<file path="config.mk">
export PLATFORM = asap7
export DESIGN_NAME = regfile_wb_arbiter
export DESIGN_NICKNAME = d
export VERILOG_FILES = /design/src/rtl/regfile_pkg.sv /design/src/rtl/rr_arbiter.sv /design/src/rtl/regfile_wb_arbiter.sv
export SDC_FILE = /design/constraint.sdc
export NUM_CORES = 1
export LEC_CHECK = 0
export BUFFER_PORTS_ARGS = -buffer_cell BUFx2_ASAP7_75t_R
export CAP_MARGIN = 20
export CORE_UTILIZATION = 51
export CORNER = TC
export DETAILED_ROUTE_END_ITERATION = 8
export PLACE_DENSITY = 0.81
export SYNTH_ARGS = -nofsm -noshare
export SYNTH_HDL_FRONTEND = slang
export SYNTH_SLANG_ARGS = --single-unit
</file>
<file path="constraint.sdc">
# times in ps, capacitances in fF
create_clock -name clk -period 425 [get_ports clk]
set_input_delay 63.75 -clock clk [delete_from_list [all_inputs] [get_ports clk]]
set_output_delay 63.75 -clock clk [all_outputs]
set_load 0.5 [all_outputs]
</file>
<file path="src/rtl/regfile_pkg.sv">
// Shared register-file definitions for the write-back path: address/data widths,
// the hardwired-zero register and the captured write-back request type.
package regfile_pkg;

    localparam int REG_ADDR_W = 3;
    localparam int REG_DATA_W = 4;
    localparam int NUM_REGS   = 8;
    localparam logic [REG_ADDR_W-1:0] REG_ZERO = 3'd0;

    typedef struct packed {
        logic [REG_ADDR_W-1:0] addr;
        logic [REG_DATA_W-1:0] data;
    } wb_req_t;

    function automatic logic [NUM_REGS-1:0] reg_onehot(input logic [REG_ADDR_W-1:0] a);
        logic [NUM_REGS-1:0] v;
        v    = '0;
        v[a] = 1'b1;
        return v;
    endfunction

endpackage

</file>
<file path="src/rtl/rr_arbiter.sv">
// Round-robin arbiter: grants the first requester at or after the pointer and
// moves the pointer just past the winner whenever the grant is consumed.
module rr_arbiter #(
    parameter int N = 4
) (
    input  logic         clk,
    input  logic         reset,
    input  logic         enable,
    input  logic [N-1:0] req,
    output logic [N-1:0] grant,
    input  logic         advance
);

    localparam int PTR_W = (N > 1) ? $clog2(N) : 1;

    logic [PTR_W-1:0] ptr;
    logic [PTR_W-1:0] grant_idx;
    int               idx;

    // Scan from the farthest offset back to the pointer so the closest hit is kept.
    always_comb begin
        grant     = '0;
        grant_idx = '0;
        idx       = 0;
        if (enable) begin
            for (int k = N - 1; k >= 0; k--) begin
                idx = int'(ptr) + k;
                if (idx >= N) begin
                    idx = idx - N;
                end
                if (req[idx]) begin
                    grant      = '0;
                    grant[idx] = 1'b1;
                    grant_idx  = PTR_W'(idx);
                end
            end
        end
    end

    always_ff @(posedge clk) begin
        if (reset) begin
            ptr <= '0;
        end else if (advance) begin
            ptr <= (int'(grant_idx) == N - 1) ? '0 : grant_idx + 1'b1;
        end
    end

endmodule

</file>
<file path="src/rtl/regfile_wb_arbiter.sv">
// Shares the register file's single write port between NUM_REQ write-back requesters.
// Define REGFILE_WB_BYPASS_EN to add the same-cycle write/read forwarding ports.
module regfile_wb_arbiter
    import regfile_pkg::*;
#(
    parameter int NUM_REQ = 4,
    parameter int CNT_W   = 8
) (
    input  logic                          clk,
    input  logic                          reset,
    input  logic                          arb_enable,
    input  logic [NUM_REQ-1:0]            req_valid,
    input  logic [NUM_REQ*REG_ADDR_W-1:0] req_addr,
    input  logic [NUM_REQ*REG_DATA_W-1:0] req_data,
    output logic [NUM_REQ-1:0]            req_ready,
    output logic                          regfile_write_enable,
    output logic [REG_ADDR_W-1:0]         write_addr,
    output logic [REG_DATA_W-1:0]         write_data,
    output logic [NUM_REGS-1:0]           busy_mask,
`ifdef REGFILE_WB_BYPASS_EN
    input  logic [REG_ADDR_W-1:0]         read_addr1,
    input  logic [REG_ADDR_W-1:0]         read_addr2,
    input  logic [REG_DATA_W-1:0]         rf_read_data1,
    input  logic [REG_DATA_W-1:0]         rf_read_data2,
    output logic [REG_DATA_W-1:0]         fwd_data1,
    output logic [REG_DATA_W-1:0]         fwd_data2,
`endif
    output logic [CNT_W-1:0]              r0_drop_cnt
);

    logic [NUM_REQ-1:0] grant;
    logic               transfer;
    logic               sel_is_r0;
    wb_req_t            sel_req;

    // Grants only go to valid requesters, so any grant is a completed transfer.
    rr_arbiter #(.N(NUM_REQ)) u_rr_arbiter (
        .clk    (clk),
        .reset  (reset),
        .enable (arb_enable & ~reset),
        .req    (req_valid),
        .grant  (grant),
        .advance(transfer)
    );

    assign req_ready = grant;
    assign transfer  = |grant;
    assign sel_is_r0 = (sel_req.addr == REG_ZERO);

    always_comb begin
        sel_req = '0;
        for (int i = 0; i < NUM_REQ; i++) begin
            if (grant[i]) begin
                sel_req.addr = req_addr[REG_ADDR_W*i +: REG_ADDR_W];
                sel_req.data = req_data[REG_DATA_W*i +: REG_DATA_W];
            end
        end
    end

    // An R0 write still takes the slot but never reaches the port; it is only counted.
    always_ff @(posedge clk) begin
        if (reset) begin
            regfile_write_enable <= 1'b0;
            write_addr           <= '0;
            write_data           <= '0;
            busy_mask            <= '0;
            r0_drop_cnt          <= '0;
        end else begin
            regfile_write_enable <= transfer && !sel_is_r0;
            busy_mask            <= (transfer && !sel_is_r0) ? reg_onehot(sel_req.addr) : '0;
            if (transfer) begin
                write_addr <= sel_req.addr;
                write_data <= sel_req.data;
            end
            if (transfer && sel_is_r0 && (r0_drop_cnt != '1)) begin
                r0_drop_cnt <= r0_drop_cnt + 1'b1;
            end
        end
    end

`ifdef REGFILE_WB_BYPASS_EN
    assign fwd_data1 = (read_addr1 == REG_ZERO) ? '0 :
                       (regfile_write_enable && read_addr1 == write_addr) ? write_data : rf_read_data1;
    assign fwd_data2 = (read_addr2 == REG_ZERO) ? '0 :
                       (regfile_write_enable && read_addr2 == write_addr) ? write_data : rf_read_data2;
`endif

endmodule

</file>
<file path="asap7_excerpts/config.mk">
# Some lines of asap7/config.mk
# A value set with ?= is a default, which the design's own settings replace.
export DONT_USE_CELLS          = *x1p*_ASAP7* *xp*_ASAP7*
export DONT_USE_CELLS          += SDF* ICG*
export IO_PLACER_H             ?= M4
export IO_PLACER_V             ?= M5
export PLACE_DENSITY ?= 0.60
export MIN_ROUTING_LAYER       ?= M2
export MIN_CLK_ROUTING_LAYER   ?= M4
export MAX_ROUTING_LAYER       ?= M7
</file>
<file path="asap7_excerpts/tech.lef">
# Some lines of asap7/lef/asap7_tech_1x_201209.lef
LAYER M2
  TYPE ROUTING ;
  DIRECTION HORIZONTAL ;
  WIDTH 0.018 ;
  PITCH 0.045 0.036 ;
END M2
LAYER M3
  TYPE ROUTING ;
  DIRECTION VERTICAL ;
  PITCH 0.036 ;
  WIDTH 0.018 ;
END M3
LAYER M4
  TYPE ROUTING ;
  DIRECTION HORIZONTAL ;
  PITCH 0.048 ;
  WIDTH 0.024 ;
END M4
LAYER M5
  TYPE ROUTING ;
  DIRECTION VERTICAL ;
  PITCH 0.048 ;
  WIDTH 0.024 ;
END M5
LAYER M6
  TYPE ROUTING ;
  DIRECTION HORIZONTAL ;
  PITCH 0.064 ;
  WIDTH 0.032 ;
END M6
LAYER M7
  TYPE ROUTING ;
  DIRECTION VERTICAL ;
  PITCH 0.064 ;
  WIDTH 0.032 ;
  TYPE ROUTING ;
  DIRECTION VERTICAL ;
END M7
# Some lines of asap7/lef/asap7sc7p5t_28_R_1x_220121a.lef
SITE asap7sc7p5t
  CLASS CORE ;
  SIZE 0.054 BY 0.270 ;
END asap7sc7p5t
</file>
<file path="asap7_excerpts/setRC.tcl">
# Some lines of asap7/setRC.tcl
# kohm/um and fF/um, for estimates until the routed wires are extracted.
set_layer_rc -layer M2 -resistance 4.62311E-02 -capacitance 1.84542E-01
set_layer_rc -layer M3 -resistance 3.63251E-02 -capacitance 1.53955E-01
set_layer_rc -layer M4 -resistance 2.03083E-02 -capacitance 1.89434E-01
set_layer_rc -layer M5 -resistance 1.93005E-02 -capacitance 1.71593E-01
set_layer_rc -layer M6 -resistance 1.18619E-02 -capacitance 1.76146E-01
set_layer_rc -layer M7 -resistance 1.25311E-02 -capacitance 1.47030E-01
set_wire_rc -signal -resistance 3.23151E-02 -capacitance 1.73323E-01
set_wire_rc -clock -resistance 5.13971E-02 -capacitance 1.44549E-01
</file>
<file path="asap7_excerpts/cells.lib">
/* An excerpt, not the whole library; the values are those that the flow read. It holds, for a
   selection of cell families, the type with the most instances after synthesis (run 1). Some cells
   of the worst setup path after synthesis (run 1) are included. Delay tables are given for some
   arcs of that path. Of an arc's conditions, only those that set its delay on the path are kept.
   The other tables are samples, cut to their first index points. All files have the units and
   conditions of the first. Other cells, attributes and tables are omitted. */
/* asap7/lib/NLDM/asap7sc7p5t_AO_RVT_TT_nldm_211120.lib.gz */
library (asap7sc7p5t_AO_RVT_TT_nldm_211120) {
  delay_model : table_lookup;
  capacitive_load_unit (1,ff);
  leakage_power_unit : "1pW";
  time_unit : "1ps";
  voltage_unit : "1V";
  nom_temperature : 25;
  nom_voltage : 0.7;
  operating_conditions (PVT_0P7V_25C) {
    process : 1;
    temperature : 25;
    voltage : 0.7;
  }
  lu_table_template (delay_template_7x7_x1) {
    variable_1 : input_net_transition;
    variable_2 : total_output_net_capacitance;
  }
  cell (AOI221x1_ASAP7_75t_R) {
    area : 0.20412;
    pin (Y) {
      direction : output;
      function : "(!A1 * !B1 * !C) + (!A1 * !B2 * !C) + (!A2 * !B1 * !C) + (!A2 * !B2 * !C)";
      timing () {
        related_pin : "A2";
        timing_sense : negative_unate;
        timing_type : combinational;
        when : "(A1 * B1 * !B2 * !C)";
        cell_rise (delay_template_7x7_x1) {
          index_1 ("5, 10, 20, 40, 80, 160, 320");
          index_2 ("0.72, 1.44, 2.88, 5.76, 11.52, 23.04, 46.08");
          values ( \
            "14.4664, 18.6713, 27.0234, 43.6717, 76.925, 143.402, 276.367", \
            "15.8554, 20.0742, 28.4322, 45.0903, 78.338, 144.818, 277.778", \
            "18.1658, 22.3926, 30.7628, 47.4459, 80.6962, 147.182, 280.154", \
            "21.5307, 26.2308, 34.9643, 51.6449, 84.9077, 151.416, 284.294", \
            "25.999, 31.4012, 41.4202, 59.3548, 92.7598, 158.997, 292.161", \
            "31.3393, 38.4292, 50.3569, 71.3296, 108, 174.951, 308.018", \
            "37.1367, 46.3431, 62.2556, 88.0229, 130.137, 204.63, 339.43" \
          );
        }
      }
    }
    pin (A1) {
      direction : input;
      capacitance : 0.882277;
    }
    pin (A2) {
      direction : input;
      capacitance : 0.835462;
    }
    pin (B1) {
      direction : input;
      capacitance : 0.88196;
    }
    pin (B2) {
      direction : input;
      capacitance : 0.841105;
    }
    pin (C) {
      direction : input;
      capacitance : 0.869254;
    }
  }
}
/* asap7/lib/NLDM/asap7sc7p5t_INVBUF_RVT_TT_nldm_220122.lib.gz */
library (asap7sc7p5t_INVBUF_RVT_TT_nldm_211120) {
  cell (INVx1_ASAP7_75t_R) {
    area : 0.04374;
    leakage_power () {
      value : 51.1588;
    }
    pin (Y) {
      direction : output;
      function : "!A";
    }
    pin (A) {
      direction : input;
      capacitance : 0.619928;
    }
  }
}
/* asap7/lib/NLDM/asap7sc7p5t_OA_RVT_TT_nldm_211120.lib.gz */
library (asap7sc7p5t_OA_RVT_TT_nldm_211120) {
  lu_table_template (delay_template_7x7_x1) {
    variable_1 : input_net_transition;
    variable_2 : total_output_net_capacitance;
  }
  cell (OA31x2_ASAP7_75t_R) {
    area : 0.2187;
    pin (Y) {
      direction : output;
      function : "(A1 * B1) + (A2 * B1) + (A3 * B1)";
      timing () {
        related_pin : "A3";
        timing_sense : positive_unate;
        timing_type : combinational;
        cell_rise (delay_template_7x7_x1) {
          index_1 ("5, 10, 20, 40, 80, 160, 320");
          index_2 ("1.44, 2.88, 5.76, 11.52, 23.04, 46.08, 92.16");
          values ( \
            "25.0597, 28.948, 35.5849, 47.5392, 70.5684, 116.254, 207.462", \
            "26.418, 30.3392, 36.9512, 48.9353, 71.9606, 117.645, 208.855", \
            "29.3961, 33.2785, 39.8913, 51.8587, 74.8906, 120.668, 211.832", \
            "35.1633, 39.0822, 45.7021, 57.6546, 80.714, 126.412, 217.638", \
            "43.4085, 47.4747, 54.2281, 66.5204, 89.6147, 135.322, 226.557", \
            "55.3356, 59.6919, 66.6801, 78.7915, 102.048, 148.162, 239.359", \
            "71.7353, 76.673, 84.1675, 96.7368, 119.841, 165.786, 257.357" \
          );
        }
      }
    }
    pin (A1) {
      direction : input;
      capacitance : 0.881756;
    }
    pin (A2) {
      direction : input;
      capacitance : 0.886317;
    }
    pin (A3) {
      direction : input;
      capacitance : 1.06364;
    }
    pin (B1) {
      direction : input;
      capacitance : 0.5018;
    }
  }
}
/* asap7/lib/NLDM/asap7sc7p5t_SEQ_RVT_TT_nldm_220123.lib */
library (asap7sc7p5t_SEQ_RVT_TT_nldm_220123) {
  power_lut_template (passive_power_template_7x1) {
    variable_1 : input_transition_time;
  }
  cell (DFFHQNx1_ASAP7_75t_R) {
    area : 0.2916;
    leakage_power () {
      value : 229.737;
    }
    pin (QN) {
      direction : output;
      function : "IQN";
    }
    pin (CLK) {
      direction : input;
      capacitance : 0.474736;
      internal_power () {
        when : "(!D * !QN)";
        fall_power (passive_power_template_7x1) {
          index_1 ("5, 10, 20");
          values ( \
            "0.573837, 0.570405, 0.564506" \
          );
        }
      }
    }
    pin (D) {
      direction : input;
      capacitance : 0.558822;
    }
    ff (IQN,IQNN) {
      clocked_on : "CLK";
      next_state : "!D";
    }
  }
}
/* asap7/lib/NLDM/asap7sc7p5t_SIMPLE_RVT_TT_nldm_211120.lib.gz */
library (asap7sc7p5t_SIMPLE_RVT_TT_nldm_211120) {
  power_lut_template (power_template_7x7_x1) {
    variable_1 : input_transition_time;
    variable_2 : total_output_net_capacitance;
  }
  cell (NAND2x1_ASAP7_75t_R) {
    area : 0.08748;
    leakage_power () {
      value : 91.2355;
    }
    pin (Y) {
      direction : output;
      function : "(!A) + (!B)";
      internal_power () {
        related_pin : "B";
        rise_power (power_template_7x7_x1) {
          index_1 ("5, 10");
          index_2 ("0.72, 1.44, 2.88");
          values ( \
            "0.193895, 0.201608, 0.207855", \
            "0.186267, 0.19231, 0.1993" \
          );
        }
      }
    }
    pin (A) {
      direction : input;
      capacitance : 0.990183;
    }
    pin (B) {
      direction : input;
      capacitance : 0.990331;
    }
  }
}
</file>
; ---- After elaboration in Yosys (flattened, before gate mapping)
; Index checks and enable logic that the tools add are counted.
[totals]
word_cells = 91
inputBits = 35
register_bits = 26
out_inout_bits = 28
[classes]
n_lt_le_gt_ge = 14
n_bitwise = 3
eq_ne = 2
add_sub_neg = 9
n_reduce_logical = 12
mux = 45
[op_table]
columns = op, count
row1 = 2-to-1 mux 32 bit, 8
row2 = greater-or-equal comparator 32 x 1 -> 1 bit (second input constant), 4
row3 = < comparator 32 x 4 -> 1 bit (second input constant), 4
row4 = greater-or-equal comparator 32 x 4 -> 1 bit (second input constant), 3
row5 = subtractor 32 x 4 -> 32 bit (second input constant), 3
row6 = 2-to-1 mux 7 bit, 4
row7 = 2-to-1 mux 4 bit, 5
row8 = 2-to-1 mux 1 bit, 13
row9 = 2-to-1 mux 2 bit, 6
row10 = adder 8 x 1 -> 8 bit (second input constant), 1
row11 = binary-select mux 1 bit (select 2 bit), 4
row12 = demux 1 bit (select 2 bit), 4
row13 = logical AND 1 bit, 8
row14 = != test 8 bit (second input constant), 1
row15 = adder 2 x 2 -> 3 bit (second input constant), 2
row16 = < comparator 3 x 4 -> 1 bit (second input constant), 1
row17 = OR reduction 4 bit, 1
row18 = subtractor 2 x 3 -> 4 bit (second input constant), 1
row19 = adder 2 x 1 -> 3 bit (second input constant), 1
row20 = demux 1 bit (select 3 bit), 1
row21 = greater-or-equal comparator 2 x 3 -> 1 bit (second input constant), 1
row22 = greater-or-equal comparator 3 x 1 -> 1 bit (second input constant), 1
row23 = zero test 3 bit, 1
row24 = adder 2 x 1 -> 2 bit (second input constant), 1
row25 = other kinds (5), 6

; ---- Logic depth before layout (Yosys ltp)
; Gate-level depths: netlist (run 1).
[logic_depth]
depth_word = 22
depth_mapped = 10
mapped_depth_nobuf = 7

; ---- Modules after synthesis
; A second synthesis (run 1) with hierarchy kept.
[hier_totals]
hier_cells = 211
hier_area_um2 = 25.180
[modules_own_cells]
columns = module, instances, seq_area_each_um2, area_per_inst_um2, cells_each
row1 = regfile_wb_arbiter, 1, 6.998, 21.491, 176
row2 = rr_arbiter, 1, 0.583, 3.689, 35

; ---- Worst setup path after synthesis (run 1)
; Ideal clock, no wire load.
[synth_timing]
path_kind = input-to-reg
from = in req_valid[0]
to = reg r0_drop_cnt[3]
slack_ps = 90.2
required_time_ps = 404.8
arrival_time_ps = 314.6
setup_time_ps = 20.2
path_stages = 9
n_path_buf = 2
cell_sequence = BUFx6f AND2x4 OA31x2 AOI211x1 BUFx6f AOI221x1 AND5x1 AO21x1 AND3x2
[synth_via]
word_cells_on_any_way = 25
cone_classes = 21 x mux / 4 x reduce/logical
[synth_rtl]
columns = element, line_no
row1 = from (decl), regfile_wb_arbiter.sv:12  ; input logic [NUM_REQ-1:0] req_valid,
row2 = binary-select mux 1 bit (select 2 bit), rr_arbiter.sv:31  ; if (req[idx]) begin
row3 = 2-to-1 mux 1 bit (not written as such) (2 in a row), rr_arbiter.sv:31
row4 = 2-to-1 mux 4 bit (3 in a row), rr_arbiter.sv:31
row5 = 2-to-1 mux 4 bit *, rr_arbiter.sv:31
row6 = 2-to-1 mux 4 bit *, rr_arbiter.sv:25  ; if (enable) begin
row7 = named net req_ready[2], regfile_wb_arbiter.sv:15  ; output logic [NUM_REQ-1:0] req_ready,
row8 = 2-to-1 mux 7 bit (2 in a row), regfile_wb_arbiter.sv:53  ; if (grant[i]) begin
row9 = zero test 3 bit, regfile_wb_arbiter.sv:48  ; assign sel_is_r0 = (sel_req.addr == REG_ZERO);
row10 = logical AND 1 bit * (2 in a row), regfile_wb_arbiter.sv:75  ; if (transfer && sel_is_r0 && (r0_drop_cnt != '1)) begin
row11 = to (signal assigned), regfile_wb_arbiter.sv:76  ; r0_drop_cnt <= r0_drop_cnt + 1'b1;
row12 = to (decl), regfile_wb_arbiter.sv:28  ; output logic [CNT_W-1:0] r0_drop_cnt
; Mark *: on every way through the listed nets, which the timed path passes. The rest lies on a longest branch. The select of a mux whose other input is x is not followed.
; A chain may end at the register's enable or synchronous reset.

; ---- Worst setup path in the final report (run 1)
[layout_timing]
from = reg u_rr_arbiter.ptr[0]
to = reg r0_drop_cnt[7]
[layout_via]
elab_chain_len = 20
word_cells_on_any_way = 64
cone_classes = 7 x add/sub / 12 x order compare / 37 x mux / 8 x reduce/logical
[layout_rtl]
columns = element, line_no
row1 = from (decl), rr_arbiter.sv:16  ; logic [PTR_W-1:0] ptr;
row2 = from (signal assigned), rr_arbiter.sv:44  ; ptr <= (int'(grant_idx) == N - 1) ? '0 : grant_idx + 1'b1;
row3 = adder 2 x 2 -> 3 bit, rr_arbiter.sv:27  ; idx = int'(ptr) + k;
row4 = subtractor 32 x 4 -> 32 bit or greater-or-equal comparator 32 x 4 -> 1 bit (tied branches), "rr_arbiter.sv:29, rr_arbiter.sv:28"
row5 = 2-to-1 mux 32 bit, rr_arbiter.sv:28  ; if (idx >= N) begin
row6 = 2-to-1 mux 32 bit, rr_arbiter.sv:25
row7 = greater-or-equal comparator 32 x 1 -> 1 bit (not written as such) or < comparator 32 x 4 -> 1 bit (tied branches), rr_arbiter.sv:33  ; grant[idx] = 1'b1;
row8 = logical AND 1 bit (not written as such), rr_arbiter.sv:33
row9 = 2-to-1 mux 1 bit (not written as such), rr_arbiter.sv:33
row10 = demux 1 bit (select 2 bit), rr_arbiter.sv:33
row11 = 2-to-1 mux 4 bit (3 in a row), rr_arbiter.sv:31
row12 = 2-to-1 mux 4 bit *, rr_arbiter.sv:31
row13 = 2-to-1 mux 4 bit *, rr_arbiter.sv:25
row14 = 2-to-1 mux 7 bit (4 in a row), regfile_wb_arbiter.sv:53
row15 = zero test 3 bit, regfile_wb_arbiter.sv:48
row16 = logical AND 1 bit * (2 in a row), regfile_wb_arbiter.sv:75
; Every way passes the cells marked *; elsewhere a longest branch is shown, timed or not. The select of a mux whose other input is x is not followed.

; ---- Cells and area after synthesis (run 1), for the excerpt's cell types
[synth_cell_usage]
columns = lib_cell, count, area_um2
row1 = INVx1, 31, 1.356
row2 = DFFHQNx1, 26, 7.582
row3 = NAND2x1, 17, 1.487
row4 = OA31x2, 2, 0.437
row5 = AOI221x1, 2, 0.408
row6 = other types (30), 112, 12.145
row7 = total, 190, 23.415

; ---- Cell delays on the worst setup path before layout (run 1)
; Ideal clock, no wire load.
[synth_path_start]
path_kind = input-to-reg
port_arrival_ps = 63.8
[synth_path_arcs]
columns = lib_cell, arc, edges, input_slew_ps, load_fF, cell_delay_ps, t_out_ps
row1 = BUFx6f, A -> Y, rise -> rise, 0.0, 6.85, 16.2, 79.9
row2 = AND2x4, B -> Y, rise -> rise, 14.3, 1.06, 19.3, 99.2
row3 = OA31x2, A3 -> Y, rise -> rise, 8.4, 1.46, 26.0, 125.3
row4 = AOI211x1, A2 -> Y, rise -> fall, 13.7, 1.20, 20.4, 145.7
row5 = BUFx6f, A -> Y, fall -> fall, 27.6, 7.51, 27.0, 172.6
row6 = AOI221x1, A2 -> Y, fall -> rise, 13.7, 4.78, 40.3, 212.9
row7 = AND5x1, B -> Y, rise -> rise, 69.8, 1.56, 53.2, 266.1
row8 = AO21x1, A2 -> Y, rise -> rise, 24.8, 0.58, 21.6, 287.7
row9 = AND3x2, C -> Y, rise -> rise, 10.2, 0.56, 26.9, 314.6
[synth_capture]
arrival_time_ps = 314.6
required_time_ps = 404.8
slack_ps = 90.2

==> results of run 1 <==
==> placed cells by master, fill, tap and decap left out, drive strengths merged <==
cell type,netlist,layout
DFFHQN,26,26
OAI22,1,1
OR2,2,2
INV,33,33
NAND2,17,17
AO222,4,4
AND2,15,15
OAI21,2,2
AOI221,2,2
TIELO,1,1
AND5,6,6
AOI21,4,4
BUF,10,68
AO22,1,1
OR3,5,5
NOR3,3,3
AOI211,3,3
AND3,14,14
NOR2,4,4
OA31,2,2
AOI22,1,1
OA21,11,11
AND4,3,3
OA211,2,2
AO32,3,3
AO21,15,15
==> routing by layer <==
metal  vias up  global-route usage [%]  part of all wire, %
M7           -                       0                    0
M6           0                       0                    0
M5           0                   4.545                  9.7
M4          46                   2.627                  9.3
M3         116                   15.00                   47
M2         951                   14.40                   34
M1         769                       -                    -
==> cell families (layout without fill, tap and decap cells) <==
family	after synthesis	after routing	share of synthesized area, %
AND/OR/NAND/NOR	69	69	28.77
AO/OA/AOI/OAI	51	51	26.59
flip-flops	26	26	32.38
other	1	1	0.1868
buffers and inverters	43	101	12.08
==> power by group through the flow <==
stage | Clock (uW) | Combinational [uW] | Sequential (uW)
2_1_floorplan | 0 | 33.6 | 82.5
3_3_place_gp | 0 | 41.8 | 83.6
3_5_place_dp | 0 | 42.0 | 83.7
4_1_cts | 33.9 | 42.1 | 80.3
5_1_grt | 35.8 | 43.9 | 80.5
6_report | 33.8 | 41.9 | 80.2
==> final cells by class <==
| cell class | instances | area [um^2] | area share [%] |
|---|---|---|---|
| repair buffers | 64 | 4.695 | 16.45 |
| multi-input cells | 120 | 12.96 | 45.40 |
| flip-flops and latches | 26 | 7.582 | 26.56 |
| clock buffers | 4 | 0.3353 | 1.175 |
| inverters | 33 | 1.531 | 5.363 |
| well taps | 48 | 1.400 | 4.903 |
| tie cells | 1 | 0.04374 | 0.1532 |
==> registers in the layout (all words and copies together), names as in the netlist <==
register	count
busy_mask	8
r0_drop_cnt	8
regfile_write_enable	1
u_rr_arbiter.ptr	2
write_addr	3
write_data	4
==> metrics by stage <==
stage / hold slack [ps] / utilization (%) / std cells
after global routing: 25.04 / 65.79 / 296
after CTS: 26.99 / 65.79 / 296
after global placement: 68.98 / 65.02 / 292
after floorplan: 66.91 / - / 190
final: 26.17 / 65.79 / 296
after detailed placement: 68.26 / 65.02 / 292
==> worst min path at each step <==
stage / endpoint / slack (ps)
2_1_floorplan: r0_drop_cnt[7]$_SDFFE_PP0P_ / 67
3_3_place_gp: r0_drop_cnt[7]$_SDFFE_PP0P_ / 69
3_5_place_dp: r0_drop_cnt[7]$_SDFFE_PP0P_ / 68
4_1_cts: u_rr_arbiter.ptr[1]$_SDFFE_PP0P_ / 27
5_1_grt: u_rr_arbiter.ptr[1]$_SDFFE_PP0P_ / 25
6_report: u_rr_arbiter.ptr[1]$_SDFFE_PP0P_ / 26
==> critical path, stage by stage (launching register included) <==
cell	delay, ps
DFFHQNx1_ASAP7_75t_R	103
AND2x4_ASAP7_75t_R	31
OA31x2_ASAP7_75t_R	27
AOI211x1_ASAP7_75t_R	34
NAND2x1_ASAP7_75t_R	30
AND4x2_ASAP7_75t_R	69
AND4x1_ASAP7_75t_R	44
AO32x1_ASAP7_75t_R	26
==> results_tabular.tex, run 1 <==
\begin{tabular}{lr}
\hline
Metric & Value \\
\hline
\multicolumn{2}{l}{\textbf{Timing}} \\
\quad Final clock period utilization by the worst path & 88.77\% \\
\quad Fin Setup TNS & 0 ps \\
\quad Fmax achieved & between 2 and 3 GHz \\
\quad RSZ-0062 raised after global routing & false \\
\quad Slew Limit Fails & 0 \\
\quad Time the worst path needs with I/O delays and setup & approximately 380 ps \\
\quad Count of final setup violators & 0 \\
\quad Rel. slew slack & 67.20\% \\
\quad Least-Margin Pin Slew & 105.0 ps \\
\quad Final Hold Fails & 0 \\
\quad Final worst clock skew & 4.911 ps \\
\quad Fin worst setup slack & about 48 ps \\
\multicolumn{2}{l}{\textbf{Drt}} \\
\quad Post-route M2 wirelength & roughly 160 um \\
\quad Total M3 wirelength after detailed routing & $\sim$220 um \\
\quad Post-DRT Antenna Nets & 0 \\
\quad Vias after detailed routing & around 1900 \\
\quad TritonRoute pass-1 iters & 2 \\
\quad Post-detailed-route DRC marker count & 0 \\
\quad Violation count after the first detailed-routing iteration & 11 \\
\quad Wire length on M4 & 43 um \\
\quad Total Routed Length & roughly 460 um \\
\quad Average vias per placed instance & roughly 6.4 \\
\quad Average detailed-routed wire length per instance & between 1.5 and 2 um \\
\multicolumn{2}{l}{\textbf{Yosys}} \\
\quad Synthesized area divided by synthesized cell count & 0.1232 um\^{}2 \\
\quad Post-synthesis cell type with the largest combined area & DFFHQNx1\_ASAP7\_75t\_R \\
\quad Post-synth top area share & 32.38\% \\
\quad Yosys warnings & 1 \\
\quad Part of the Yosys area used for sequential elements & between 30\% and 40\% \\
\quad Number of unique standard cell types used by synthesis & 35 \\
\quad Count of mapped cells out of synthesis & 190 \\
\quad Net count after synthesis & around 230 \\
\quad Cell types with the highest counts after synthesis & INVx1\_ASAP7\_75t\_R (31), DFFHQNx1\_ASAP7\_75t\_R (26), NAND2x1\_ASAP7\_75t\_R (17), AO21x1\_ASAP7\_75t\_R (14), AND2x2\_ASAP7\_75t\_R (12) \\
\quad Commonest register cell after synthesis & DFFHQNx1\_ASAP7\_75t\_R \\
\quad Dominant cell by count in the synthesized netlist & INVx1\_ASAP7\_75t\_R \\
\quad Top post-synthesis cells by area & DFFHQNx1\_ASAP7\_75t\_R (32\%), NAND2x1\_ASAP7\_75t\_R (6.4\%), INVx1\_ASAP7\_75t\_R (5.8\%), AO21x1\_ASAP7\_75t\_R (5.2\%), OA21x2\_ASAP7\_75t\_R (4.8\%) \\
\quad Total standard cell area after synthesis & approximately 23 um\^{}2 \\
\quad Total of flip-flops plus latches after synthesis & 26 \\
\quad Async set-reset flop share out of synthesis & 0\% \\
\multicolumn{2}{l}{\textbf{Cells and area}} \\
\quad Filler Cells Inserted & between 200 and 300 \\
\quad Area of all placed cells without fillers & $\sim$29 um\^{}2 \\
\quad Diode count & 0 \\
\quad Share of final-layout standard cells stronger than drive strength 1 & between 40 and 50\% \\
\quad Net count, final & $\sim$280 \\
\quad Area added between synthesis and finish & 21.92\% \\
\multicolumn{2}{l}{\textbf{Floorplanning}} \\
\quad Total Die Area & slightly below 80 um\^{}2 \\
\quad Die width & slightly below 9 um \\
\quad Starting density of the core & 53.96\% \\
\quad Core area & 43.39 um\^{}2 \\
\quad Number of top-level design ports & between 60 and 70 \\
\quad Die H & 8.775 um \\
\quad Site row count & 24 \\
\multicolumn{2}{l}{\textbf{Worst setup path}} \\
\quad CP required & $\sim$470 ps \\
\quad Classification of the worst setup path & reg -> reg \\
\quad Launching element type of the critical path & flop \\
\quad Largest fanout of any net on the critical path & 15 \\
\quad Register-to-Register Setup Slack & $\sim$48 ps \\
\quad Data arrival time at the worst-slack endpoint & around 420 ps \\
\quad R2r startpoint & u\_rr\_arbiter.ptr[0]\$\_SDFFE\_PP0P\_ \\
\quad Reg2reg path depth & 7 \\
\quad Launching element of the worst setup path & u\_rr\_arbiter.ptr[0]\$\_SDFFE\_PP0P\_ \\
\quad Critical register-to-register path endpoint & r0\_drop\_cnt[7]\$\_SDFFE\_PP0P\_ \\
\quad Endpoint class of the critical path & flop \\
\quad Capture point of the critical path & r0\_drop\_cnt[7]\$\_SDFFE\_PP0P\_ \\
\multicolumn{2}{l}{\textbf{Pwr}} \\
\quad Total leakage power & around 0.026 uW \\
\quad VDD IR-drop max & 0.001491 V \\
\quad Share of total power in the clock network & $\sim$22\% \\
\quad Switching power share of the total & between 20\% and 30\% \\
\quad Power after layout & about 160 uW \\
\quad Total power divided by cell area & around 5500 mW/mm\^{}2 \\
\quad Part of the total power dissipated in combinational logic & 26.9\% \\
\quad Net load switching power & about 46 uW \\
\quad Internal power & 110.3 uW \\
\quad Register share of total power & roughly 51\% \\
\multicolumn{2}{l}{\textbf{Global route}} \\
\quad Total global routing track utilization & about 7.5\% \\
\quad Global route total overflow & 0 \\
\quad Wire length of the first global-routing pass & $\sim$760 um \\
\quad Maximum number of pins on one net before global-route repair & 19 \\
\quad Vias in the first global route & 1747 \\
\multicolumn{2}{l}{\textbf{Clock network}} \\
\quad Number of setup buffers added after CTS & 0 \\
\quad Clk buf depth & 2 \\
\quad Number of resized instances in the post-cts repair step & 0 \\
\quad CTS tree & done \\
\quad CTS buffer count & 3 \\
\quad Number of clock sinks & 26 \\
\quad Clock slew at reported path FFs & between 40 and 50 ps \\
\quad Hold Buf Count CTS & 0 \\
\quad Worst skew pair latency & 51 ps \\
\quad Clock tree root driver cell & BUFx2\_ASAP7\_75t\_R \\
\quad Total number of H-tree levels & 1 \\
\multicolumn{2}{l}{\textbf{Placed design}} \\
\quad Standard cell area after detailed placement & $\sim$28 um\^{}2 \\
\quad Worst slack at placement & around 40 ps \\
\quad RD Place Congestion & just over 0.5 \\
\quad Count of input and output buffers & 62 \\
\quad Detail Placement HPWL & 380.7 um \\
\multicolumn{2}{l}{\textbf{Min path}} \\
\quad Kind of path behind the tightest hold check & in -> reg \\
\quad Min-Delay Path Depth & 2 \\
\quad Worst hold path startpoint & reset \\
\multicolumn{2}{l}{\textbf{Run}} \\
\quad Max capacitance violation total & 0 \\
\multicolumn{2}{l}{\textbf{Outcome}} \\
\quad Outcome & finished, final reports clean \\
\hline
\end{tabular}
Note: power is estimated with default switching activity, not from simulation.
==> inputs of run 2 (changes only) <==
CORE_ASPECT_RATIO = 2   (was unset)
RECOVER_POWER = 100   (was unset)
==> run 2 against run 1 <==
Clock power shrank 21%. Highest routed layer unchanged. Largest cell class unchanged. Non-clock buffer count grew 1. Count of clock-buffer cells in the layout shrank 1.
==> results_tabular.tex, run 2 (synthesis results as in run 1) <==
\begin{tabular}{lr}
\hline
Metric & Value \\
\hline
\multicolumn{2}{l}{\textbf{Placed design}} \\
\quad Count of input and output buffers & 62 (unchanged) \\
\quad Standard cell area after detailed placement & 28.94 um\^{}2 (was 28.21 um\^{}2) \\
\quad RD Place Congestion & 0.5583 (was 0.5116) \\
\quad Detail Placement HPWL & 406 um (was 380.7 um) \\
\multicolumn{2}{l}{\textbf{Pwr}} \\
\quad VDD IR-drop max & 0.002693 V (was 0.001491 V) \\
\quad Part of the total power dissipated in combinational logic & 28.2\% (was 26.9\%) \\
\quad Switching power share of the total & 28.67\% (was 29.25\%) \\
\quad Register share of total power & 53.8\% (was 51.4\%) \\
\quad Net load switching power & 42.69 uW (was 45.62 uW) \\
\quad Total leakage power & 0.02587 uW (was 0.02625 uW) \\
\quad Internal power & 106.2 uW (was 110.3 uW) \\
\quad Share of total power in the clock network & 18.0\% (was 21.7\%) \\
\quad Total power divided by cell area & 5134 mW/mm\^{}2 (was 5463 mW/mm\^{}2) \\
\multicolumn{2}{l}{\textbf{Clock network}} \\
\quad Number of setup buffers added after CTS & 0 (unchanged) \\
\quad Hold Buf Count CTS & 0 (unchanged) \\
\quad Clock slew at reported path FFs & 42 ps (was 45 ps) \\
\quad CTS buffer count & 3 (unchanged) \\
\quad Number of resized instances in the post-cts repair step & 0 (unchanged) \\
\quad CTS tree & done (unchanged) \\
\quad Clk buf depth & 2 (unchanged) \\
\quad Number of clock sinks & 26 (unchanged) \\
\quad Total number of H-tree levels & 1 (unchanged) \\
\quad Worst skew pair latency & 50 ps (was 51 ps) \\
\quad Clock tree root driver cell & BUFx2\_ASAP7\_75t\_R (unchanged) \\
\multicolumn{2}{l}{\textbf{Global route}} \\
\quad Maximum number of pins on one net before global-route repair & 19 (unchanged) \\
\quad Vias in the first global route & 1895 (was 1747) \\
\quad Global route total overflow & 0 (unchanged) \\
\quad Wire length of the first global-routing pass & 770 um (was 757 um) \\
\quad Total global routing track utilization & 7.589\% (was 7.483\%) \\
\multicolumn{2}{l}{\textbf{Floorplanning}} \\
\quad Core area & 44.91 um\^{}2 (was 43.39 um\^{}2) \\
\quad Die width & 6.791 um (was 8.775 um) \\
\quad Starting density of the core & 52.14\% (was 53.96\%) \\
\quad Site row count & 35 (was 24) \\
\quad Total Die Area & 78.65 um\^{}2 (was 77.00 um\^{}2) \\
\quad Die H & 11.58 um (was 8.775 um) \\
\quad Number of top-level design ports & 63 (unchanged) \\
\multicolumn{2}{l}{\textbf{Cells and area}} \\
\quad Area added between synthesis and finish & 23.85\% (was 21.92\%) \\
\quad Area of all placed cells without fillers & 29.00 um\^{}2 (was 28.55 um\^{}2) \\
\quad Net count, final & 285 (was 284) \\
\quad Diode count & 0 (unchanged) \\
\quad Largest registers in the final layout & busy\_mask (8), r0\_drop\_cnt (8), write\_data (4) (unchanged) \\
\quad Most used cells in the layout excluding fill and tap cells & BUFx2\_ASAP7\_75t\_R (66), INVx1\_ASAP7\_75t\_R (32), DFFHQNx1\_ASAP7\_75t\_R (26), NAND2x1\_ASAP7\_75t\_R (17) (was BUFx2\_ASAP7\_75t\_R (65), INVx1\_ASAP7\_75t\_R (31), DFFHQNx1\_ASAP7\_75t\_R (26), NAND2x1\_ASAP7\_75t\_R (17), AO21x1\_ASAP7\_75t\_R (14)) \\
\quad Leading cell type in the layout, fill and taps excluded & BUFx2\_ASAP7\_75t\_R (unchanged) \\
\quad Share of final-layout standard cells stronger than drive strength 1 & 45.16\% (was 45.56\%) \\
\multicolumn{2}{l}{\textbf{Timing}} \\
\quad Final clock period utilization by the worst path & 89.12\% (was 88.77\%) \\
\quad Fin Setup TNS & 0 ps (unchanged) \\
\quad Count of final setup violators & 0 (unchanged) \\
\quad Final Hold Fails & 0 (unchanged) \\
\quad Final worst clock skew & 6.437 ps (was 4.911 ps) \\
\quad Fmax achieved & 2.640 GHz (was 2.651 GHz) \\
\quad Rel. slew slack & 74.34\% (was 67.20\%) \\
\quad RSZ-0062 raised after global routing & false (unchanged) \\
\quad Time the worst path needs with I/O delays and setup & 378.8 ps (was 377.3 ps) \\
\quad Slew Limit Fails & 0 (unchanged) \\
\quad Least-Margin Pin Slew & 82.11 ps (was 105.0 ps) \\
\multicolumn{2}{l}{\textbf{Drt}} \\
\quad Average vias per placed instance & 5.748 (was 6.358) \\
\quad Average detailed-routed wire length per instance & 1.462 um (was 1.568 um) \\
\quad Vias after detailed routing & 1828 (was 1882) \\
\quad Post-DRT Antenna Nets & 0 (unchanged) \\
\quad Violation count after the first detailed-routing iteration & 23 (was 11) \\
\quad Post-detailed-route DRC marker count & 0 (unchanged) \\
\quad Total Routed Length & 465 um (was 464 um) \\
\quad TritonRoute pass-1 iters & 3 (was 2) \\
\multicolumn{2}{l}{\textbf{Worst setup path}} \\
\quad Largest fanout of any net on the critical path & 7 (was 15) \\
\quad Endpoint class of the critical path & output pin (was flop) \\
\quad Critical path's slowest cell & DFFHQNx1\_ASAP7\_75t\_R (unchanged) \\
\quad Launching element of the worst setup path & u\_rr\_arbiter.ptr[1]\$\_SDFFE\_PP0P\_ (was u\_rr\_arbiter.ptr[0]\$\_SDFFE\_PP0P\_) \\
\quad CP cell instances & INVx1 > OA31x2 > AOI211x1 > BUFx2 > BUFx2 (was AND2x4 > OA31x2 > AOI211x1 > NAND2x1 > AND4x2 > AND4x1 > AO32x1) \\
\quad Classification of the worst setup path & reg -> out (was reg -> reg) \\
\quad Launching element type of the critical path & flop (unchanged) \\
\quad Data arrival time at the worst-slack endpoint & 315 ps (was 421 ps) \\
\quad R2r startpoint & u\_rr\_arbiter.ptr[1]\$\_SDFFE\_PP0P\_ (was u\_rr\_arbiter.ptr[0]\$\_SDFFE\_PP0P\_) \\
\quad Critical Path Max Stage Delay & 78 ps (was 103 ps) \\
\quad CP required & 361 ps (was 469 ps) \\
\quad Most frequent CP cell & BUFx2\_ASAP7\_75t\_R \\
\multicolumn{2}{l}{\textbf{Run}} \\
\quad Max capacitance violation total & 0 (unchanged) \\
\multicolumn{2}{l}{\textbf{Outcome}} \\
\quad Outcome & finished, final reports clean (unchanged) \\
\multicolumn{2}{l}{\textbf{Min path}} \\
\quad Kind of path behind the tightest hold check & in -> reg (unchanged) \\
\quad Worst hold path startpoint & reset (unchanged) \\
\hline
\end{tabular}
[run 2: worst paths after layout]
| path | endpoint | slack [ps] | depth (start not counted) |
|---|---|---|---|
| setup / recovery | req_ready[2] | 46 | 5 |
| hold / removal | u_rr_arbiter.ptr[1]$_SDFFE_PP0P_ | 27 | 2 |
| setup reg to reg | r0_drop_cnt[7]$_SDFFE_PP0P_ | 47 | 7 |
| hold reg to reg | r0_drop_cnt[7]$_SDFFE_PP0P_ | 70 | 2 |
[run 2: routing by layer]
| layer | track usage (%) | routed length, um | up-vias | part of all wire (%) |
|---|---|---|---|---|
| M3 | 16.71 | 243 | 120 | 52 |
| M5 | 5.195 | 55 | 0 | 12 |
| M4 | 2.080 | 42 | 44 | 9.0 |
| M1 | - | - | 770 | - |
| M6 | 0 | 0 | 0 | 0 |
| M2 | 12.47 | 124 | 894 | 27 |
| M7 | 0 | 0 | - | 0 |
[run 2: worst max-delay path, delay by kind of cell (launching register included)]
family	cells	cell delay, ps
buffers and inverters	3	107
flip-flops	1	78
AO/OA/AOI/OAI	2	77
[run 2: final cells by class]
cell class,instances,area (um^2)
sequential,26,7.582
tap,70,2.041
fill,272,15.91
timing repair buffer,65,4.768
inverter,33,1.502
tie,1,0.04374
clock buffer,3,0.2187
multi-input combinational,120,12.85
[run 2: per-stage QoR]
stage / std cells / hold WS (ps) / power (uW) / setup slack (ps) / utilization, %
global placement: 315 / 69.84 / 126.1 / 44.42 / 64.45
CTS: 318 / 28.25 / 150.3 / 63.07 / 64.94
floorplan: 190 / 66.91 / 116.2 / 90.25 / -
finish: 318 / 27.43 / 148.9 / 46.23 / 64.58
detailed placement: 315 / 70.83 / 126.4 / 39.30 / 64.45
global route: 318 / 28.32 / 153.5 / 33.25 / 64.58
[run 2: power by group through the flow]
stage | combinational, uW | sequential, uW | clock [uW]
5_1_grt | 44.4 | 80.4 | 28.7
3_3_place_gp | 42.6 | 83.5 | 0
6_report | 42.0 | 80.1 | 26.8
4_1_cts | 42.8 | 80.2 | 27.3
2_1_floorplan | 33.6 | 82.5 | 0
3_5_place_dp | 42.8 | 83.6 | 0
==> inputs of run 3 (changes only) <==
clock period = 380 ps   (was 425 ps; I/O delays follow)
==> run 3 against run 2 <==
Non-clock buffer count grew 4. First-iteration DRC count grew 120%. Via count grew 3.1%. Sequential cell count is the same. Final cell count grew 1.3%. Wire length grew 3.7%. Critical endpoint is now r0_drop_cnt[7]$_SDFFE_PP0P_. Critical path type is now reg -> reg.
==> results_tabular.tex, run 3 (synthesis results as in run 1) <==
\begin{tabular}{lr}
\hline
Metric & Value \\
\hline
\multicolumn{2}{l}{\textbf{Clock network}} \\
\quad Number of clock sinks & 26 (unchanged) \\
\quad CTS tree & done (unchanged) \\
\quad Hold Buf Count CTS & 0 (unchanged) \\
\quad Clk buf depth & 2 (unchanged) \\
\quad Clock tree root driver cell & BUFx2\_ASAP7\_75t\_R (unchanged) \\
\quad Total number of H-tree levels & 1 (unchanged) \\
\quad Number of resized instances in the post-cts repair step & 0 (unchanged) \\
\quad Worst skew pair latency & 49 ps (was 50 ps) \\
\quad CTS buffer count & 3 (unchanged) \\
\quad Number of setup buffers added after CTS & 0 (unchanged) \\
\quad Clock slew at reported path FFs & 40 ps (was 42 ps) \\
\multicolumn{2}{l}{\textbf{Timing}} \\
\quad Fin Setup TNS & 0 ps (unchanged) \\
\quad Count of final setup violators & 0 (unchanged) \\
\quad RSZ-0062 raised after global routing & false (unchanged) \\
\quad Final clock period utilization by the worst path & between 90\% and 100\% \\
\quad Least-Margin Pin Slew & 84.59 ps (was 82.11 ps) \\
\quad Time the worst path needs with I/O delays and setup & roughly 360 ps \\
\quad Final worst clock skew & 4.192 ps (was 6.437 ps) \\
\quad Fmax achieved & 2.756 GHz \\
\quad Final Hold Fails & 0 (unchanged) \\
\quad Rel. slew slack & 73.56\% (was 74.34\%) \\
\quad Slew Limit Fails & 0 (unchanged) \\
\multicolumn{2}{l}{\textbf{Placed design}} \\
\quad Detail Placement HPWL & 420.7 um (was 406 um) \\
\quad Standard cell area after detailed placement & 29.35 um\^{}2 (was 28.94 um\^{}2) \\
\quad RD Place Congestion & 0.5478 (was 0.5583) \\
\quad Count of input and output buffers & 62 (unchanged) \\
\multicolumn{2}{l}{\textbf{Cells and area}} \\
\quad Share of final-layout standard cells stronger than drive strength 1 & 46.43\% (was 45.16\%) \\
\quad Area added between synthesis and finish & 25.66\% (was 23.85\%) \\
\quad Largest registers in the final layout & busy\_mask (8), r0\_drop\_cnt (8), write\_data (4) (unchanged) \\
\quad Leading cell type in the layout, fill and taps excluded & BUFx2\_ASAP7\_75t\_R (unchanged) \\
\quad Most used cells in the layout excluding fill and tap cells & BUFx2\_ASAP7\_75t\_R (67), INVx1\_ASAP7\_75t\_R (31), DFFHQNx1\_ASAP7\_75t\_R (26), NAND2x1\_ASAP7\_75t\_R (17) (was BUFx2\_ASAP7\_75t\_R (66), INVx1\_ASAP7\_75t\_R (32), DFFHQNx1\_ASAP7\_75t\_R (26), NAND2x1\_ASAP7\_75t\_R (17)) \\
\quad Net count, final & 289 (was 285) \\
\quad Area of all placed cells without fillers & 29.42 um\^{}2 (was 29.00 um\^{}2) \\
\quad Filler Cells Inserted & 262 (was 272) \\
\quad Diode count & 0 (unchanged) \\
\multicolumn{2}{l}{\textbf{Pwr}} \\
\quad Total power divided by cell area & 5739 mW/mm\^{}2 (was 5134 mW/mm\^{}2) \\
\quad Internal power & 120.2 uW (was 106.2 uW) \\
\quad Net load switching power & 48.64 uW (was 42.69 uW) \\
\quad Switching power share of the total & 28.81\% (was 28.67\%) \\
\quad Total leakage power & 0.02648 uW (was 0.02587 uW) \\
\quad Share of total power in the clock network & 17.8\% (was 18.0\%) \\
\quad Register share of total power & 53.0\% (was 53.8\%) \\
\quad Part of the total power dissipated in combinational logic & 29.2\% (was 28.2\%) \\
\quad VDD IR-drop max & 0.002726 V (was 0.002693 V) \\
\multicolumn{2}{l}{\textbf{Worst setup path}} \\
\quad Endpoint class of the critical path & flop (was output pin) \\
\quad Launching element type of the critical path & flop (unchanged) \\
\quad Critical Path Max Stage Delay & 92 ps (was 78 ps) \\
\quad Critical register-to-register path endpoint & r0\_drop\_cnt[7]\$\_SDFFE\_PP0P\_ (unchanged) \\
\quad Critical path's slowest cell & DFFHQNx1\_ASAP7\_75t\_R (unchanged) \\
\quad Reg2reg path depth & 7 (unchanged) \\
\quad Register-to-Register Setup Slack & 17 ps (was 47 ps) \\
\quad Largest fanout of any net on the critical path & 10 (was 7) \\
\quad CP required & 421 ps (was 361 ps) \\
\quad R2r startpoint & u\_rr\_arbiter.ptr[0]\$\_SDFFE\_PP0P\_ (was u\_rr\_arbiter.ptr[1]\$\_SDFFE\_PP0P\_) \\
\quad CP cell instances & AND2x4 > OA31x2 > AOI211x1 > AOI221x1 > AND2x2 > AND4x1 > AO32x1 (was INVx1 > OA31x2 > AOI211x1 > BUFx2 > BUFx2) \\
\quad Data arrival time at the worst-slack endpoint & 403 ps (was 315 ps) \\
\quad Classification of the worst setup path & reg -> reg (was reg -> out) \\
\multicolumn{2}{l}{\textbf{Global route}} \\
\quad Vias in the first global route & 1867 (was 1895) \\
\quad Total global routing track utilization & 7.802\% (was 7.589\%) \\
\quad Wire length of the first global-routing pass & 791 um (was 770 um) \\
\quad Maximum number of pins on one net before global-route repair & 15 (was 19) \\
\quad Global route total overflow & 0 (unchanged) \\
\multicolumn{2}{l}{\textbf{Floorplanning}} \\
\quad Starting density of the core & 52.14\% (unchanged) \\
\quad Die width & 6.791 um (unchanged) \\
\quad Number of top-level design ports & 63 (unchanged) \\
\quad Site row count & 35 (unchanged) \\
\quad Die H & 11.58 um (unchanged) \\
\quad Core area & 44.91 um\^{}2 (unchanged) \\
\quad Total Die Area & 78.65 um\^{}2 (unchanged) \\
\multicolumn{2}{l}{\textbf{Drt}} \\
\quad Post-detailed-route DRC marker count & 0 (unchanged) \\
\quad Total Routed Length & 482 um (was 465 um) \\
\quad Violation count after the first detailed-routing iteration & 51 (was 23) \\
\quad TritonRoute pass-1 iters & 3 (unchanged) \\
\quad Average vias per placed instance & 5.854 (was 5.748) \\
\quad Post-DRT Antenna Nets & 0 (unchanged) \\
\quad Average detailed-routed wire length per instance & 1.497 um (was 1.462 um) \\
\quad Vias after detailed routing & 1885 (was 1828) \\
\multicolumn{2}{l}{\textbf{Run}} \\
\quad Max capacitance violation total & 0 (unchanged) \\
\multicolumn{2}{l}{\textbf{Min path}} \\
\quad Hold Path End & busy\_mask[4]\$\_SDFF\_PP0\_ (was u\_rr\_arbiter.ptr[1]\$\_SDFFE\_PP0P\_) \\
\quad Kind of path behind the tightest hold check & in -> reg (unchanged) \\
\quad Worst hold path startpoint & req\_addr[10] (was reset) \\
\quad Min-Delay Path Depth & 3 (was 2) \\
\multicolumn{2}{l}{\textbf{Outcome}} \\
\quad Outcome & finished, final reports clean (unchanged) \\
\hline
\end{tabular}
-- run 3: power groups by stage --
stage,combinational (uW),sequential [uW],clock (uW)
global placement,49.7,93.1,0
floorplan,37.6,92.3,0
global route,51.7,89.8,32.5
CTS,50.0,89.5,30.3
detailed placement,49.9,93.3,0
finish,49.3,89.5,30.1
-- run 3: metrics by stage --
stage	hold slack [ps]	util (%)	setup slack (ps)	std cells	total power, uW
after detailed placement	69.83	65.36	20.99	319	143.2
after floorplan	66.91	-	50.23	190	129.9
after global placement	69.55	65.36	26.23	319	142.9
after global routing	31.13	65.52	4.858	322	174.0
after CTS	31.82	65.84	20.19	322	169.8
final	31.67	65.52	17.13	322	168.8
-- run 3: worst max-delay path by stage --
| stage | start | end |
|---|---|---|
| 3_5_place_dp | u_rr_arbiter.ptr[0]$_SDFFE_PP0P_ | r0_drop_cnt[4]$_SDFFE_PP0P_ |
| 5_1_grt | u_rr_arbiter.ptr[0]$_SDFFE_PP0P_ | req_ready[2] |
| 2_1_floorplan | u_rr_arbiter.ptr[1]$_SDFFE_PP0P_ | r0_drop_cnt[2]$_SDFFE_PP0P_ |
| 6_report | u_rr_arbiter.ptr[0]$_SDFFE_PP0P_ | r0_drop_cnt[7]$_SDFFE_PP0P_ |
| 3_3_place_gp | u_rr_arbiter.ptr[0]$_SDFFE_PP0P_ | r0_drop_cnt[5]$_SDFFE_PP0P_ |
| 4_1_cts | u_rr_arbiter.ptr[0]$_SDFFE_PP0P_ | r0_drop_cnt[5]$_SDFFE_PP0P_ |
-- run 3: area by class of cell --
| type | count | area (um^2) | share of cell area (%) |
|---|---|---|---|
| inverter | 33 | 1.531 | 5.203 |
| clock buffer | 3 | 0.2187 | 0.7433 |
| sequential | 26 | 7.582 | 25.77 |
| multi-input combinational | 120 | 12.85 | 43.66 |
| tap | 70 | 2.041 | 6.938 |
| timing repair buffer | 69 | 5.161 | 17.54 |
| tie | 1 | 0.04374 | 0.1487 |
-- run 3: metal layers --
| layer | vias to the layer above | track usage (%) | wire, um |
|---|---|---|---|
| M1 | 778 | - | - |
| M2 | 965 | 12.15 | 133 |
| M3 | 96 | 18.32 | 269 |
| M4 | 46 | 2.473 | 33 |
| M5 | 0 | 4.156 | 45 |
| M6 | 0 | 0 | 0 |
| M7 | - | 0 | 0 |
-- run 3: critical path, delay by kind of cell (launching register included) --
kind	cells	cell delay [ps]
simple gates	3	112
flops	1	92
compound gates	4	148
